### src/rtl/rgb_cmd_sender.sv
// rgb_cmd_sender: drives a remote RGB LED pattern by emitting the minimal
// set of 'R'/'G'/'B' toggle bytes, tracking the far-end state locally.
module rgb_cmd_sender #(
    parameter int GAP = 4
) (
    input  logic       clk_i,
    input  logic       rst_ni,
    input  logic [2:0] target_i,
    input  logic       apply_i,
    input  logic       resync_i,
    input  logic       tx_ready_i,
    output logic [7:0] cmd_o,
    output logic       new_cmd_o,
    output logic       busy_o,
    output logic       done_o,
    output logic [2:0] tracked_o
);

    localparam int CW = (GAP > 1) ? $clog2(GAP) : 1;

    typedef enum logic [2:0] {
        S_IDLE,
        S_CHECK,
        S_WAIT_RDY,
        S_SEND,
        S_GAPWAIT
    } state_t;

    state_t        state_q;
    logic [2:0]    goal_q;
    logic [2:0]    tracked_q;
    logic [2:0]    sel_q;
    logic [CW-1:0] cnt_q;
    logic [7:0]    cmd_q;
    logic          new_cmd_q;
    logic          busy_q;
    logic          done_q;

    logic [2:0]    diff_d;
    logic [2:0]    pick_d;
    logic [2:0]    tracked_d;
    logic [7:0]    cmd_d;

    assign diff_d    = goal_q ^ tracked_q;
    assign tracked_d = tracked_q ^ sel_q;

    always_comb begin
        pick_d = 3'b000;
        if (diff_d[2]) begin
            pick_d = 3'b100;
        end else if (diff_d[1]) begin
            pick_d = 3'b010;
        end else if (diff_d[0]) begin
            pick_d = 3'b001;
        end
    end

    always_comb begin
        cmd_d = 8'd66;
        if (sel_q[2]) begin
            cmd_d = 8'd82;
        end else if (sel_q[1]) begin
            cmd_d = 8'd71;
        end
    end

    // done_q is precomputed on every entry to CHECK so it is visible
    // during the CHECK cycle that finds nothing left to toggle.
    always_ff @(posedge clk_i) begin
        if (!rst_ni) begin
            state_q   <= S_IDLE;
            goal_q    <= 3'b111;
            tracked_q <= 3'b111;
            sel_q     <= 3'b000;
            cnt_q     <= '0;
            cmd_q     <= 8'h00;
            new_cmd_q <= 1'b0;
            busy_q    <= 1'b0;
            done_q    <= 1'b0;
        end else begin
            new_cmd_q <= 1'b0;
            done_q    <= 1'b0;
            unique case (state_q)
                S_IDLE: begin
                    if (apply_i) begin
                        goal_q  <= target_i;
                        busy_q  <= 1'b1;
                        done_q  <= (target_i == tracked_q);
                        state_q <= S_CHECK;
                    end else if (resync_i) begin
                        tracked_q <= 3'b111;
                    end
                end
                S_CHECK: begin
                    if (diff_d == 3'b000) begin
                        busy_q  <= 1'b0;
                        state_q <= S_IDLE;
                    end else begin
                        sel_q   <= pick_d;
                        state_q <= S_WAIT_RDY;
                    end
                end
                S_WAIT_RDY: begin
                    if (tx_ready_i) begin
                        new_cmd_q <= 1'b1;
                        cmd_q     <= cmd_d;
                        state_q   <= S_SEND;
                    end
                end
                S_SEND: begin
                    tracked_q <= tracked_d;
                    if (GAP == 0) begin
                        done_q  <= (goal_q == tracked_d);
                        state_q <= S_CHECK;
                    end else begin
                        cnt_q   <= CW'(GAP - 1);
                        state_q <= S_GAPWAIT;
                    end
                end
                S_GAPWAIT: begin
                    if (cnt_q == '0) begin
                        done_q  <= (goal_q == tracked_q);
                        state_q <= S_CHECK;
                    end else begin
                        cnt_q <= cnt_q - CW'(1);
                    end
                end
                default: state_q <= S_IDLE;
            endcase
        end
    end

    assign cmd_o     = cmd_q;
    assign new_cmd_o = new_cmd_q;
    assign busy_o    = busy_q;
    assign done_o    = done_q;
    assign tracked_o = tracked_q;

endmodule

### config.mk
export PLATFORM = ihp-sg13g2
export DESIGN_NAME = rgb_cmd_sender
export DESIGN_NICKNAME = d
export VERILOG_FILES = /design/src/rtl/rgb_cmd_sender.sv
export SDC_FILE = /design/constraint.sdc
export NUM_CORES = 1
export LEC_CHECK = 0
export BUFFER_PORTS_ARGS = -buffer_cell sg13g2_buf_4
export CAP_MARGIN = 20
export CORE_MARGIN = 20
export CORE_UTILIZATION = 31
export CTS_BUF_LIST = sg13g2_buf_4
export DETAILED_ROUTE_END_ITERATION = 6
export SLEW_MARGIN = 20
export SYNTH_ARGS = -nofsm -noshare
export SYNTH_HDL_FRONTEND = slang
export SYNTH_SLANG_ARGS = --single-unit
export TNS_END_PERCENT = 50
### constraint.sdc
create_clock -name clk_i -period 1.86 [get_ports clk_i]
set_clock_uncertainty 0.1 [all_clocks]
set_input_delay 0.186 -clock clk_i [delete_from_list [all_inputs] [get_ports clk_i]]
set_output_delay 0.186 -clock clk_i [all_outputs]
set_load 0.01 [all_outputs]
### ihp-sg13g2_excerpts/config.mk
# From ihp-sg13g2/config.mk (excerpt)
# A value set with ?= is a default, which the design's own settings replace.
export DONT_USE_CELLS += \
sg13g2_lgcp_1 \
sg13g2_sighold \
sg13g2_slgcp_1 \
sg13g2_dfrbp_2
export MIN_ROUTING_LAYER    ?= Metal2
export MAX_ROUTING_LAYER    ?= Metal5
### ihp-sg13g2_excerpts/tech.lef
# From ihp-sg13g2/lef/sg13g2_tech.lef (excerpt)
LAYER Metal1
  TYPE ROUTING ;
  DIRECTION HORIZONTAL ;
  PITCH 0.42 ;
  WIDTH 0.16 ;
END Metal1
LAYER Metal2
  TYPE ROUTING ;
  DIRECTION VERTICAL ;
  PITCH 0.48 ;
  WIDTH 0.20 ;
END Metal2
LAYER Metal3
  TYPE ROUTING ;
  DIRECTION HORIZONTAL ;
  PITCH 0.42 ;
  WIDTH 0.20 ;
END Metal3
LAYER Metal4
  TYPE ROUTING ;
  DIRECTION VERTICAL ;
  PITCH 0.48 ;
  WIDTH 0.20 ;
END Metal4
LAYER Metal5
  TYPE ROUTING ;
  DIRECTION HORIZONTAL ;
  PITCH 0.42 ;
  WIDTH 0.20 ;
END Metal5
# From ihp-sg13g2/lef/sg13g2_stdcell.lef (excerpt)
SITE CoreSite
  CLASS CORE ;
  SIZE 0.48 BY 3.78 ;
END CoreSite
### ihp-sg13g2_excerpts/setRC.tcl
# From ihp-sg13g2/setRC.tcl (excerpt)
# Resistance in kohm and capacitance in pF, per um of wire. Final timing uses extracted values instead.
set_layer_rc -layer Metal2 -resistance 2.53519E-03 -capacitance 1.69121E-04
set_layer_rc -layer Metal3 -resistance 1.54329E-03 -capacitance 1.82832E-04
set_layer_rc -layer Metal4 -resistance 6.31424E-04 -capacitance 1.66454E-04
set_layer_rc -layer Metal5 -resistance 6.84051E-04 -capacitance 8.57431E-05
set_wire_rc -signal -resistance 2.07259E-03 -capacitance 1.73072E-04
set_wire_rc -clock -resistance 2.48603E-03 -capacitance 1.44812E-04
### ihp-sg13g2_excerpts/cells.lib
/* Parts of the Liberty data used for synthesis and timing (excerpt, values as in the source).
   Cells: for some kinds of gate, the type with the most total area after synthesis (run 1). It also
   covers part of the worst setup path after synthesis (run 1). Some of that path's arcs have their
   delay table, with only the index points near the path's slews and loads. Of an arc's conditions,
   only those that set its delay on the path are kept. Further tables are examples, with their first
   few index points only. Everything else is left out. */
/* ihp-sg13g2/lib/sg13g2_stdcell_typ_1p20V_25C.lib */
library (sg13g2_stdcell_typ_1p20V_25C) {
  delay_model : table_lookup;
  capacitive_load_unit (1,pf);
  leakage_power_unit : "1pW";
  time_unit : "1ns";
  voltage_unit : "1V";
  nom_temperature : 25;
  nom_voltage : 1.2;
  operating_conditions (sg13g2_stdcell_typ_1p20V_25C) {
    process : 1;
    temperature : 25;
    voltage : 1.2;
  }
  power_lut_template (POWER_7x7ds1) {
    variable_1 : input_transition_time;
    variable_2 : total_output_net_capacitance;
  }
  lu_table_template (TIMING_DELAY_7x7ds1) {
    variable_1 : input_net_transition;
    variable_2 : total_output_net_capacitance;
  }
  power_lut_template (passive_POWER_7x1ds1) {
    variable_1 : input_transition_time;
  }
  cell (sg13g2_a21oi_1) {
    area : 9.072;
    cell_leakage_power : 114.477;
    pin (Y) {
      direction : "output";
      function : "!((A1*A2)+B1)";
    }
    pin (A1) {
      direction : "input";
      capacitance : 0.00301392;
    }
    pin (A2) {
      direction : "input";
      capacitance : 0.00304949;
    }
    pin (B1) {
      direction : "input";
      capacitance : 0.00287829;
    }
  }
  cell (sg13g2_buf_16) {
    area : 45.36;
    pin (X) {
      direction : "output";
      function : "A";
      timing () {
        related_pin : "A";
        timing_sense : positive_unate;
        timing_type : combinational;
        cell_fall (TIMING_DELAY_7x7ds1) {
          index_1 ("0.0186, 0.0966");
          index_2 ("0.001, 0.3744, 0.624");
          values ( \
            "0.0631229, 0.12956, 0.165312", \
            "0.100157, 0.167888, 0.203552" \
          );
        }
      }
    }
    pin (A) {
      direction : "input";
      capacitance : 0.0170499;
    }
  }
  cell (sg13g2_dfrbpq_1) {
    area : 48.9888;
    cell_leakage_power : 510.516;
    pin (Q) {
      direction : "output";
      function : "IQ";
      timing () {
        related_pin : "CLK";
        timing_sense : non_unate;
        timing_type : rising_edge;
        cell_fall (TIMING_DELAY_7x7ds1) {
          index_1 ("0.0186, 0.0966");
          index_2 ("0.001, 0.0234");
          values ( \
            "0.154285, 0.209118", \
            "0.191894, 0.246853" \
          );
        }
      }
    }
    pin (CLK) {
      direction : "input";
      capacitance : 0.00276968;
      internal_power () {
        rise_power (passive_POWER_7x1ds1) {
          index_1 ("0.0186, 0.0966, 0.174");
          values ( \
            "0.0110468, 0.0106605, 0.0106869" \
          );
        }
      }
    }
    pin (D) {
      direction : "input";
      capacitance : 0.00141962;
    }
    pin (RESET_B) {
      direction : "input";
      capacitance : 0.00508666;
    }
    ff (IQ,IQN) {
      clear : "RESET_B'";
      clocked_on : "CLK";
      next_state : "D";
    }
  }
  cell (sg13g2_mux2_2) {
    area : 19.9584;
    pin (X) {
      direction : "output";
      function : "(!S*A0)+(S*A1)";
      timing () {
        related_pin : "S";
        timing_sense : negative_unate;
        timing_type : combinational;
        when : "(A0 * !A1)";
        cell_fall (TIMING_DELAY_7x7ds1) {
          index_1 ("0.0966, 0.174, 0.3294");
          index_2 ("0.001, 0.0468");
          values ( \
            "0.193317, 0.272163", \
            "0.214624, 0.293276", \
            "0.245266, 0.323874" \
          );
        }
      }
    }
    pin (A0) {
      direction : "input";
      capacitance : 0.00277208;
    }
    pin (A1) {
      direction : "input";
      capacitance : 0.00287527;
    }
    pin (S) {
      direction : "input";
      capacitance : 0.00504218;
    }
  }
  cell (sg13g2_nand2b_1) {
    area : 9.072;
    cell_leakage_power : 128.618;
    pin (Y) {
      direction : "output";
      function : "!(!A_N*B)";
      timing () {
        related_pin : "A_N";
        timing_sense : positive_unate;
        timing_type : combinational;
        cell_fall (TIMING_DELAY_7x7ds1) {
          index_1 ("0.0186, 0.0966");
          index_2 ("0.001, 0.0234");
          values ( \
            "0.0626503, 0.158686", \
            "0.0948581, 0.191487" \
          );
        }
      }
    }
    pin (A_N) {
      direction : "input";
      capacitance : 0.00224218;
    }
    pin (B) {
      direction : "input";
      capacitance : 0.00302537;
    }
  }
  cell (sg13g2_o21ai_1) {
    area : 9.072;
    cell_leakage_power : 126.64;
    pin (Y) {
      direction : "output";
      function : "!((A1+A2)*B1)";
      internal_power () {
        related_pin : "B1";
        rise_power (POWER_7x7ds1) {
          index_1 ("0.0186, 0.0966");
          index_2 ("0.001, 0.0234");
          values ( \
            "0.00172614, 0.00224959", \
            "0.00156982, 0.00200902" \
          );
        }
      }
    }
    pin (A1) {
      direction : "input";
      capacitance : 0.00337155;
    }
    pin (A2) {
      direction : "input";
      capacitance : 0.0033406;
    }
    pin (B1) {
      direction : "input";
      capacitance : 0.00320963;
    }
  }
  cell (sg13g2_xor2_1) {
    area : 14.5152;
    cell_leakage_power : 184.817;
    pin (X) {
      direction : "output";
      function : "(A^B)";
    }
    pin (A) {
      direction : "input";
      capacitance : 0.00574527;
    }
    pin (B) {
      direction : "input";
      capacitance : 0.00513561;
    }
  }
}
The excerpt's cells in the synthesized netlist (run 1)
Cells by type: dfrbpq_1 (count 20, area of all instances 979.8 um2); o21ai_1 (count 10, area of all instances 90.7 um2); xor2_1 (count 6, area of all instances 87.1 um2); a21oi_1 (count 9, area of all instances 81.6 um2); nand2b_1 (count 9, area of all instances 81.6 um2); mux2_2 (count 3, area of all instances 59.9 um2); buf_16 (count 1, area of all instances 45.4 um2); other types (20) (count 53, area of all instances 486.2 um2); all cells (count 111, area of all instances 1912.3 um2).

Slew, load and delay along the worst setup path after synthesis (run 1)
No wires, ideal clock.

Kind: register to register. Launch clock arrival: 0.0000 ns.

Arcs: dfrbpq_1 (pins CLK -> Q, edges rise -> fall, slew at the input 0.0000 ns, load capacitance 0.0168 pF, cell delay 0.1839 ns); buf_16 (pins A -> X, edges fall -> fall, slew at the input 0.0597 ns, load capacitance 0.0325 pF, cell delay 0.0883 ns); nor4_2 (pins C -> Y, edges fall -> rise, slew at the input 0.0234 ns, load capacitance 0.0217 pF, cell delay 0.2173 ns); mux2_2 (pins S -> X, edges rise -> fall, slew at the input 0.2413 ns, load capacitance 0.0022 pF, cell delay 0.2300 ns); nand2b_1 (pins A_N -> Y, edges fall -> fall, slew at the input 0.0356 ns, load capacitance 0.0014 pF, cell delay 0.0715 ns).

Data arrival time: 0.7910 ns. Data required time: 1.6362 ns. Setup slack: 0.8453 ns.

==> flow_metrics.py, run 1 <==
metrics = {
    "clock_network": {
        "root_buffer": "buf_4",
        "postCtsSetupRepairBufs": 0,
        "clk_path_buf_depth": 2,
        "holdBufCountCts": 0,
        "cts_tree": "built",
        "cts_repair_resize_count": 0,
        "clkLatencyLatePin_ns": 0.19,
        "cts.reportedPaths.clkPinSlew_ns": 0.04,
        "cts_buffers": 5,
        "cts.sinks": 20,
        "cts_max_level": 2,
    },
    "logic_synthesis": {
        "synth_most_common_cell": "dfrbpq_1",
        "synth_warnings": 1,
        "synthCells": 111,
        "muxShareOfSynthArea": 0.0313,
        "synth_compound_area_frac": 0.109,
        "synth_top_area_share": 0.512,
        "synth.distinct_cells": 27,
        "ys_top_cells_by_count": "dfrbpq_1, o21ai_1, a21oi_1, nand2b_1",
        "synth_xor_area_frac": 0.0683,
        "netlist_area_um2": 1910,
        "synth-simple-area-share": 0.210,
        "yosysTopAreaCell": "dfrbpq_1",
        "synth_comb_area_leader": "simple AND/OR/NAND/NOR gates",
        "ys_ff_latch": 20,
        "synthTopCellsByArea": "dfrbpq_1, o21ai_1, xor2_1",
        "ys_seq_area_frac": 0.512,
        "synth_ff_type": "dfrbpq_1",
        "avgSynthCellArea_um2": 17.2,
    },
    "finish": {
        "syn2layout_area_growth_pct": 22.7,
        "finalInstanceArea_um2": 2350,
        "nFillCells": 376,
        "fin_nets": 163,
        "diodes": 0,
        "drive_above_1_share": 0.183,
    },
    "sta": {
        "setup_tns_ns": 0,
        "fmax_mhz": 867,
        "drv_fanout": 0,
        "hold_viol_final": 0,
        "slew_headroom": 0.886,
        "final-max-slew-violation-count": 0,
        "period_minus_slack_ns": 1.15,
        "setup_viol": 0,
        "fin_crit_sh": 0.620,
        "tightestPinTransition_ns": 0.286,
        "rsz0062_at_grt": "false",
    },
    "place": {
        "placed_cell_area_um2": 2270,
        "gp_congestion": 0.530,
        "hpwlAfterDp_um": 2720,
        "io_buffers": 18,
    },
    "die": {
        "row_count": 20,
        "initial_core_util": 0.323,
        "die_area_um2": 14100,
        "tapCellCount": 0,
        "die_height_um": 119,
        "ios": 22,
        "fp.dieW_um": 119,
        "core-area_um2": 5910,
    },
    "detailed_routing": {
        "drt-vias-per-instance": 5.35,
        "top_layer": "Metal4",
        "wirelength_metal2_um": 1740,
        "dr.pass1.iters": 4,
        "wl_metal4_um": 110,
        "wirelength_um": 3440,
        "wl_metal3_um": 1590,
        "ant_nets": 0,
        "drc": 0,
        "num_vias": 818,
        "wl_per_cell_um": 22.5,
        "drtIter0Drc": 41,
    },
    "global_routing": {
        "antenna_found_initial": 0,
        "grt_start_max_net_pins": 9,
        "grt_pass1_wl_um": 5370,
        "grt_overflow": 0,
        "grt_usage": 0.0370,
        "grt_pass1_vias": 851,
    },
    "critical_path": {
        "worstSetupStartpoint": "state_q[0]$_SDFFE_PN0P_",
        "path_class": "flip-flop to flip-flop",
        "path_max_fanout": 8,
        "critPathRequiredTime_ns": 1.82,
        "endpoint_kind": "flip-flop",
        "rr_startpoint": "state_q[0]$_SDFFE_PN0P_",
        "critPathArrivalTime_ns": 1.12,
        "cp-start-kind": "flip-flop",
    },
    "power": {
        "power_leakage_nw": 234,
        "pwr_density_cell_nw_per_um2": 370,
        "vdd_drop_max_mv": 2.26,
    },
    "outcome": {
        "status": "finished clean",
    },
    "job": {
        "cap_violations": 0,
    },
    "hold_path": {
        "worst_hold_path_type": "primary input to flip-flop",
        "min-delay-start": "rst_ni",
    },
}
layer usage:
metal	track usage	up-vias
Metal4	0.00137	0
Metal2	0.0914	350
Metal1	-	451
Metal3	0.0594	17
Metal5	0	-
critical path, cell delays in order (launching register included):
cell and delay (ns):
dfrbpq_1 0.20, buf_1 0.15, nor2b_1 0.15, nor2b_1 0.22
nand3b_1 0.13, a21oi_1 0.08
registers in the layout, indices dropped and copies added (netlist names):
signal     cells
cmd_o          3
goal_q         3
sel_q          3
state_q        3
tracked_o      3
cnt_q          2
busy_o         1
done_o         1
new_cmd_o      1
final cells by class:
class                   instances  area (µm²)  area share
inverters                       4        21.8     0.00928
clock buffers                   5        72.6      0.0309
flip-flops and latches         20         980       0.418
tie cells                      23         167      0.0712
repair buffers                 24         305       0.130
multi-input cells              77         800       0.341
kinds of logic after synthesis:
logic type / Yosys count
simple gates: 43
flops: 20
buf+inv: 12
other cells: 2
mux: 3
compound gates: 22
xor+xnor: 9
final timing paths:
path	endpoint	slack, ns	cells past startpoint
worst max register to register	sel_q[1]$_SDFFE_PN0P_	0.71	5
worst max-delay path	sel_q[1]$_SDFFE_PN0P_	0.71	5
worst min-delay path	cmd_o[1]$_SDFFE_PN0P_	0.06	3
worst min register to register	sel_q[0]$_SDFFE_PN0P_	0.21	2
power by group:
part	switching, mW	total [mW]	internal [mW]
registers	0.00640	0.589	0.582
logic	0.0413	0.0799	0.0386
clock network	0.0999	0.199	0.0989
placed cells by master, fill, tap and decap left out, types with 2 or more instances in the layout:
| master | synthesis | routed |
|---|---|---|
| nor3_1 | 2 | 2 |
| tielo | 1 | 3 |
| xnor2_1 | 3 | 3 |
| mux2_2 | 3 | 3 |
| nand2_1 | 6 | 6 |
| xor2_1 | 6 | 6 |
| inv_1 | 4 | 4 |
| nor2b_1 | 5 | 5 |
| nor2_1 | 7 | 7 |
| nand2b_1 | 9 | 9 |
| buf_1 | 7 | 6 |
| tiehi | 1 | 20 |
| a21oi_1 | 9 | 9 |
| a22oi_1 | 2 | 2 |
| buf_4 | 0 | 23 |
| o21ai_1 | 10 | 10 |
| nand3b_1 | 3 | 3 |
| nand3_1 | 4 | 4 |
| dfrbpq_1 | 20 | 20 |
stage by stage:
| stage | std cells | hold WS [ns] | worst slack (ns) | util | power [mW] |
|---|---|---|---|---|---|
| 6_report | 153 | 0.0575 | 0.707 | 0.397 | 0.868 |
| 5_1_grt | 153 | 0.0431 | 0.588 | 0.397 | 0.897 |
| 4_1_cts | 153 | 0.0508 | 0.707 | 0.397 | 0.873 |
| 3_5_place_dp | 148 | 0.195 | 0.722 | 0.384 | 0.674 |
| 3_3_place_gp | 148 | 0.198 | 0.752 | 0.384 | 0.674 |
| 2_1_floorplan | 132 | 0.167 | 0.845 | - | 0.649 |
No activity file was read; power rests on OpenSTA's default activity.
==> run 2: changes to the inputs <==
--- a/config.mk
+++ b/config.mk
@@ -5,6 +5,7 @@
 export SDC_FILE = /design/constraint.sdc
 export NUM_CORES = 1
 export LEC_CHECK = 0
+export ABC_AREA = 1
 export BUFFER_PORTS_ARGS = -buffer_cell sg13g2_buf_4
 export CAP_MARGIN = 20
 export CORE_MARGIN = 20
==> constraint.sdc (replaced) <==
create_clock -name clk_i -period 1.1 [get_ports clk_i]
set_clock_uncertainty 0.1 [all_clocks]
set_input_delay 0.11 -clock clk_i [delete_from_list [all_inputs] [get_ports clk_i]]
set_output_delay 0.11 -clock clk_i [all_outputs]
set_load 0.01 [all_outputs]
==> run 2 against run 1 <==
Die area is 1.9% lower. Register-to-register slack worse by 0.60 ns. Global-route usage is 0.17 points lower. Critical path type is now primary input to flip-flop. Setup slack worse by 0.64 ns. Final area is 0.39% lower. Highest routed layer unchanged. Routed wire length is 5.2% lower.
==> flow_metrics.py, run 2 <==
metrics = {
    "outcome": {
        "status": "finished clean",
    },
    "finish": {
        "final_cell_mix": "buf_4, dfrbpq_1, tiehi, inv_1, nand2_1",
        "drive_above_1_share": 0.191,
        "final_cells": 162,
        "diodes": 0,
        "nFillCells": 366,
        "layout_commonest_cell": "buf_4",
        "fin_nets": 172,
        "finalInstanceArea_um2": 2340,
        "syn2layout_area_growth_pct": 25.9,
    },
    "critical_path": {
        "critPathArrivalTime_ns": 1.00,
        "worstSetupStartpoint": "rst_ni",
        "path_class": "primary input to flip-flop",
        "cp-start-kind": "primary input",
        "path_max_fanout": 8,
        "critPathRequiredTime_ns": 1.07,
        "rr_startpoint": "state_q[0]$_SDFFE_PN0P_",
        "endpoint_kind": "flip-flop",
    },
    "logic_synthesis": {
        "synth_ff_type": "dfrbpq_1",
        "avgSynthCellArea_um2": 15.5,
        "ys_top_cells_by_count": "dfrbpq_1, inv_1, nand2_1",
        "synth_most_common_cell": "dfrbpq_1",
        "netlist_area_um2": 1860,
        "synth_warnings": 1,
        "synth.distinct_cells": 25,
        "synthTopCellsByArea": "dfrbpq_1, a21oi_1, nand2_1",
        "yosysTopAreaCell": "dfrbpq_1",
        "ys_ff_latch": 20,
        "synth_top_area_share": 0.528,
        "ys_seq_area_frac": 0.528,
        "synthCells": 120,
    },
    "hold_path": {
        "worst_hold_path_type": "primary input to flip-flop",
        "min-delay-start": "tx_ready_i",
    },
    "place": {
        "gp_congestion": 0.490,
        "placed_cell_area_um2": 2240,
        "io_buffers": 18,
        "hpwlAfterDp_um": 2740,
        "pre_cts_slack_ns": 0.0841,
        "dp.cells": 155,
    },
    "clock_network": {
        "cts.reportedPaths.clkPinSlew_ns": 0.04,
        "cts_buffers": 5,
        "cts_max_level": 2,
        "clk_path_buf_depth": 2,
        "cts.sinks": 20,
        "clkLatencyLatePin_ns": 0.19,
        "root_buffer": "buf_4",
        "cts_tree": "built",
        "cts_repair_resize_count": 0,
    },
    "detailed_routing": {
        "ant_nets": 0,
        "dr.pass1.iters": 4,
        "wirelength_um": 3260,
        "wl_per_cell_um": 20.1,
        "wirelength_metal2_um": 1960,
        "wl_metal4_um": 22,
        "drc": 0,
        "wl_metal3_um": 1280,
        "drtIter0Drc": 39,
        "num_vias": 817,
        "drt-vias-per-instance": 5.04,
    },
    "power": {
        "seqPwrFrac": 0.668,
        "intPower_mw": 1.28,
        "p_sw_frac": 0.188,
        "total_power_mw": 1.58,
        "p_sw_mw": 0.297,
        "vdd_drop_max_mv": 3.94,
        "clock_power_share": 0.201,
        "pwr_density_cell_nw_per_um2": 677,
        "power_leakage_nw": 206,
        "p_comb_frac": 0.131,
    },
    "sta": {
        "fmax_mhz": 964,
        "setup_viol": 0,
        "period_minus_slack_ns": 1.04,
        "slew_headroom": 0.908,
        "worst_slack_ns": 0.0626,
        "final-max-slew-violation-count": 0,
        "setup_tns_ns": 0,
        "drv_fanout": 0,
        "fin_crit_sh": 0.943,
        "hold_viol_final": 0,
        "rsz0062_at_grt": "false",
        "tightestPinTransition_ns": 0.230,
    },
    "global_routing": {
        "grt_pass1_wl_um": 5220,
        "grt_start_max_net_pins": 9,
        "antenna_found_initial": 0,
        "grt_usage": 0.0353,
        "grt_overflow": 0,
        "grt_pass1_vias": 845,
    },
    "die": {
        "initial_core_util": 0.337,
        "die_height_um": 117,
        "tapCellCount": 0,
        "fp.dieW_um": 117,
        "ios": 22,
        "row_count": 19,
        "core-area_um2": 5520,
        "die_area_um2": 13800,
    },
    "job": {
        "cap_violations": 0,
    },
}
run 2: changes by cell type in the layout (fill, tap and decap cells not counted), moves of 5 or more:
cell and delta:
nand2b_1 -8, inv_1 +11, nand3_1 +5, nand2_1 +7
run 2: power by group through the flow:
stage / registers (mW) / clock network (mW) / logic [mW]
3_3_place_gp: 1.07 / 0 / 0.196
4_1_cts: 1.06 / 0.332 / 0.204
3_5_place_dp: 1.07 / 0 / 0.201
6_report: 1.06 / 0.318 / 0.207
5_1_grt: 1.06 / 0.366 / 0.234
2_1_floorplan: 1.06 / 0 / 0.135
run 2: layer usage:
metal   up-vias  GRT usage  share of wire
Metal1      456          -              -
Metal2      355     0.0959           0.60
Metal4        0          0         0.0068
Metal5        -          0              0
Metal3        6     0.0510           0.39
run 2: cell type report:
type / instances / area (µm²) / share of cell area
clock buffers: 5 / 72.6 / 0.0311
inverters: 18 / 111 / 0.0474
multi-input cells: 74 / 708 / 0.303
flip-flops and latches: 20 / 980 / 0.419
tie cells: 23 / 167 / 0.0714
repair buffers: 22 / 299 / 0.128
run 2: stage by stage:
| step | hold slack [ns] | utilization |
|---|---|---|
| 2_1_floorplan | 0.0956 | - |
| 3_3_place_gp | 0.183 | 0.406 |
| 3_5_place_dp | 0.197 | 0.406 |
| 4_1_cts | 0.00392 | 0.422 |
| 5_1_grt | 0.00440 | 0.424 |
| 6_report | 0.0116 | 0.424 |
run 2: worst paths after layout:
path	end	slack, ns	cells past startpoint
min	new_cmd_o$_SDFF_PN0_	0.01	3
max	tracked_o[1]$_SDFFE_PN1P_	0.06	5
max reg2reg	sel_q[2]$_SDFFE_PN0P_	0.11	6
min reg2reg	sel_q[0]$_SDFFE_PN0P_	0.20	2
run 2: timing repair:
action / 4_1_cts / 5_1_grt
setup buffers: 0 / 1
hold buffers: 1 / 0
endpoints found under the setup margin: 0 / 2
hold endpoints to repair: 1 / 0
run 2: kinds of logic after synthesis:
logic type             synth area share
AND/OR/NAND/NOR                   0.197
buffers and inverters            0.0831
AO/OA/AOI/OAI                     0.113
flip-flops                        0.528
XOR/XNOR                         0.0704
other                           0.00782
run 2: worst max-delay path: stages:
cell and delay [ns]:
dlygate4sd3_1 0.35, buf_4 0.12, inv_1 0.12, a21oi_1 0.21
nand2_1 0.10
==> run 3: changes to the inputs <==
--- a/config.mk
+++ b/config.mk
@@ -9,7 +9,7 @@
 export BUFFER_PORTS_ARGS = -buffer_cell sg13g2_buf_4
 export CAP_MARGIN = 20
 export CORE_MARGIN = 20
-export CORE_UTILIZATION = 31
+export CORE_UTILIZATION = 35
 export CTS_BUF_LIST = sg13g2_buf_4
 export DETAILED_ROUTE_END_ITERATION = 6
 export SLEW_MARGIN = 20
==> run 3 against run 2 <==
Clock-buffer cell count stayed put. Via count down 0.61%. Final cell count fell by 0.62%. Sequential cell count unchanged. Core utilization rose by 4.9 points. Final area fell by 0.31%. First-iteration DRC count grew 23%. Routed wire length is 4.4% lower. Largest cell class unchanged.
==> flow_metrics.py, run 3 (synthesis gave the netlist of run 2 again) <==
metrics = {
    "detailed_routing": {
        "drc": 0,
        "ant_nets": 0,
        "num_vias": 812,
        "wl_metal4_um": 50,
        "drtIter0Drc": 48,
        "wirelength_metal2_um": 1470,
        "wl_metal3_um": 1600,
        "wirelength_um": 3120,
        "dr.pass1.iters": 4,
        "drt-vias-per-instance": 5.04,
        "wl_per_cell_um": 19.4,
    },
    "job": {
        "cap_violations": 0,
    },
    "clock_network": {
        "clk_path_buf_depth": 2,
        "cts.reportedPaths.clkPinSlew_ns": 0.04,
        "clkLatencyLatePin_ns": 0.19,
        "cts.sinks": 20,
        "cts_max_level": 2,
        "cts_tree": "built",
        "root_buffer": "buf_4",
        "cts_repair_resize_count": 0,
        "cts_buffers": 5,
    },
    "sta": {
        "drv_fanout": 0,
        "fmax_mhz": 992,
        "slew_headroom": 0.914,
        "period_minus_slack_ns": 1.01,
        "setup_tns_ns": 0,
        "fin_hold_ws_ns": 0.0110,
        "hold_viol_final": 0,
        "fin_crit_sh": 0.916,
        "setup_viol": 0,
        "tightestPinTransition_ns": 0.216,
        "final-max-slew-violation-count": 0,
        "rsz0062_at_grt": "false",
    },
    "global_routing": {
        "antenna_found_initial": 0,
        "grt_overflow": 0,
        "grt_pass1_vias": 848,
        "grt_usage": 0.0384,
        "grt_pass1_wl_um": 5050,
        "grt_start_max_net_pins": 9,
    },
    "hold_path": {
        "worst_hold_path_type": "primary input to flip-flop",
    },
    "finish": {
        "finalInstanceArea_um2": 2330,
        "final_core_util": 0.472,
        "nFillCells": 299,
        "layout_commonest_cell": "buf_4",
        "syn2layout_area_growth_pct": 25.5,
        "final_cell_mix": "buf_4, dfrbpq_1, tiehi, inv_1, nand2_1",
        "drive_above_1_share": 0.193,
        "fin_nets": 171,
        "diodes": 0,
    },
    "die": {
        "ios": 22,
        "tapCellCount": 0,
        "die_height_um": 113,
        "die_area_um2": 12700,
        "fp.dieW_um": 113,
        "initial_core_util": 0.376,
        "row_count": 18,
        "core-area_um2": 4930,
    },
    "place": {
        "io_buffers": 18,
        "placed_cell_area_um2": 2230,
        "gp_congestion": 0.504,
        "hpwlAfterDp_um": 2540,
    },
    "power": {
        "intPower_mw": 1.28,
        "clock_power_share": 0.204,
        "p_sw_frac": 0.190,
        "p_sw_mw": 0.301,
        "power_leakage_nw": 175,
        "p_comb_frac": 0.130,
        "seqPwrFrac": 0.667,
        "pwr_density_cell_nw_per_um2": 680,
        "vdd_drop_max_mv": 2.81,
    },
    "critical_path": {
        "cp-start-kind": "primary input",
        "path_max_fanout": 8,
        "critPathRequiredTime_ns": 1.06,
        "path_class": "primary input to flip-flop",
        "endpoint_kind": "flip-flop",
        "critPathArrivalTime_ns": 0.96,
    },
    "outcome": {
        "status": "finished clean",
    },
}
-- run 3: cell count changes in the layout (fill, tap and decap cells not counted) --
| cell | change |
|---|---|
| buf_1 | -1 |
-- run 3: power by group through the flow --
stage | registers [mW] | clock network, mW | logic (mW)
final | 1.06 | 0.322 | 0.206
after global routing | 1.06 | 0.366 | 0.233
after CTS | 1.06 | 0.336 | 0.201
after detailed placement | 1.07 | 0 | 0.200
after global placement | 1.06 | 0 | 0.199
after floorplan | 1.06 | 0 | 0.135
-- run 3: layer usage --
metal / track usage / vias up / share of wire
Metal1: - / 456 / -
Metal2: 0.0910 / 350 / 0.47
Metal3: 0.0658 / 6 / 0.51
Metal4: 0 / 0 / 0.016
Metal5: 0 / - / 0
-- run 3: worst max-delay path, stage by stage --
cell and delay [ns]:
dlygate4sd3_1 0.35, buf_4 0.12, inv_1 0.12, buf_1 0.14
nor3_1 0.12
-- run 3: cell type report --
class                           count  area, µm²  share of cell area
Sequential cell                    20        980               0.421
Multi-Input combinational cell     74        708               0.304
Timing Repair Buffer               21        292               0.125
Tie cell                           23        167              0.0717
Inverter                           18        111              0.0475
Clock buffer                        5       72.6              0.0312
-- run 3: worst paths after layout --
| kind | start | to | slack, ns | cells after the start |
|---|---|---|---|---|
| worst min-delay path | tx_ready_i | new_cmd_o$_SDFF_PN0_ | 0.01 | 3 |
| worst max-delay path | rst_ni | state_q[0]$_SDFFE_PN0P_ | 0.09 | 5 |
| worst max register to register | tracked_o[2]$_SDFFE_PN1P_ | done_o$_SDFF_PN0_ | 0.11 | 5 |
| worst min register to register | cmd_o[4]$_SDFFE_PN0P_ | cmd_o[4]$_SDFFE_PN0P_ | 0.19 | 2 |
-- run 3: per-stage QoR --
stage / power [mW] / cells / setup slack (ns)
after global placement: 1.26 / 154 / 0.115
after detailed placement: 1.27 / 154 / 0.116
after floorplan: 1.20 / 141 / 0.220
after CTS: 1.59 / 159 / 0.102
final: 1.58 / 161 / 0.0922
after global routing: 1.66 / 161 / 0.00585
-- run 3: timing repair --
| item | in CTS | in global routing |
|---|---|---|
| setup buffers | 0 | 1 |
| hold endpoints to repair | 0 | 1 |
| endpoints found under the setup margin | 0 | 1 |
| hold buffers | 0 | 1 |
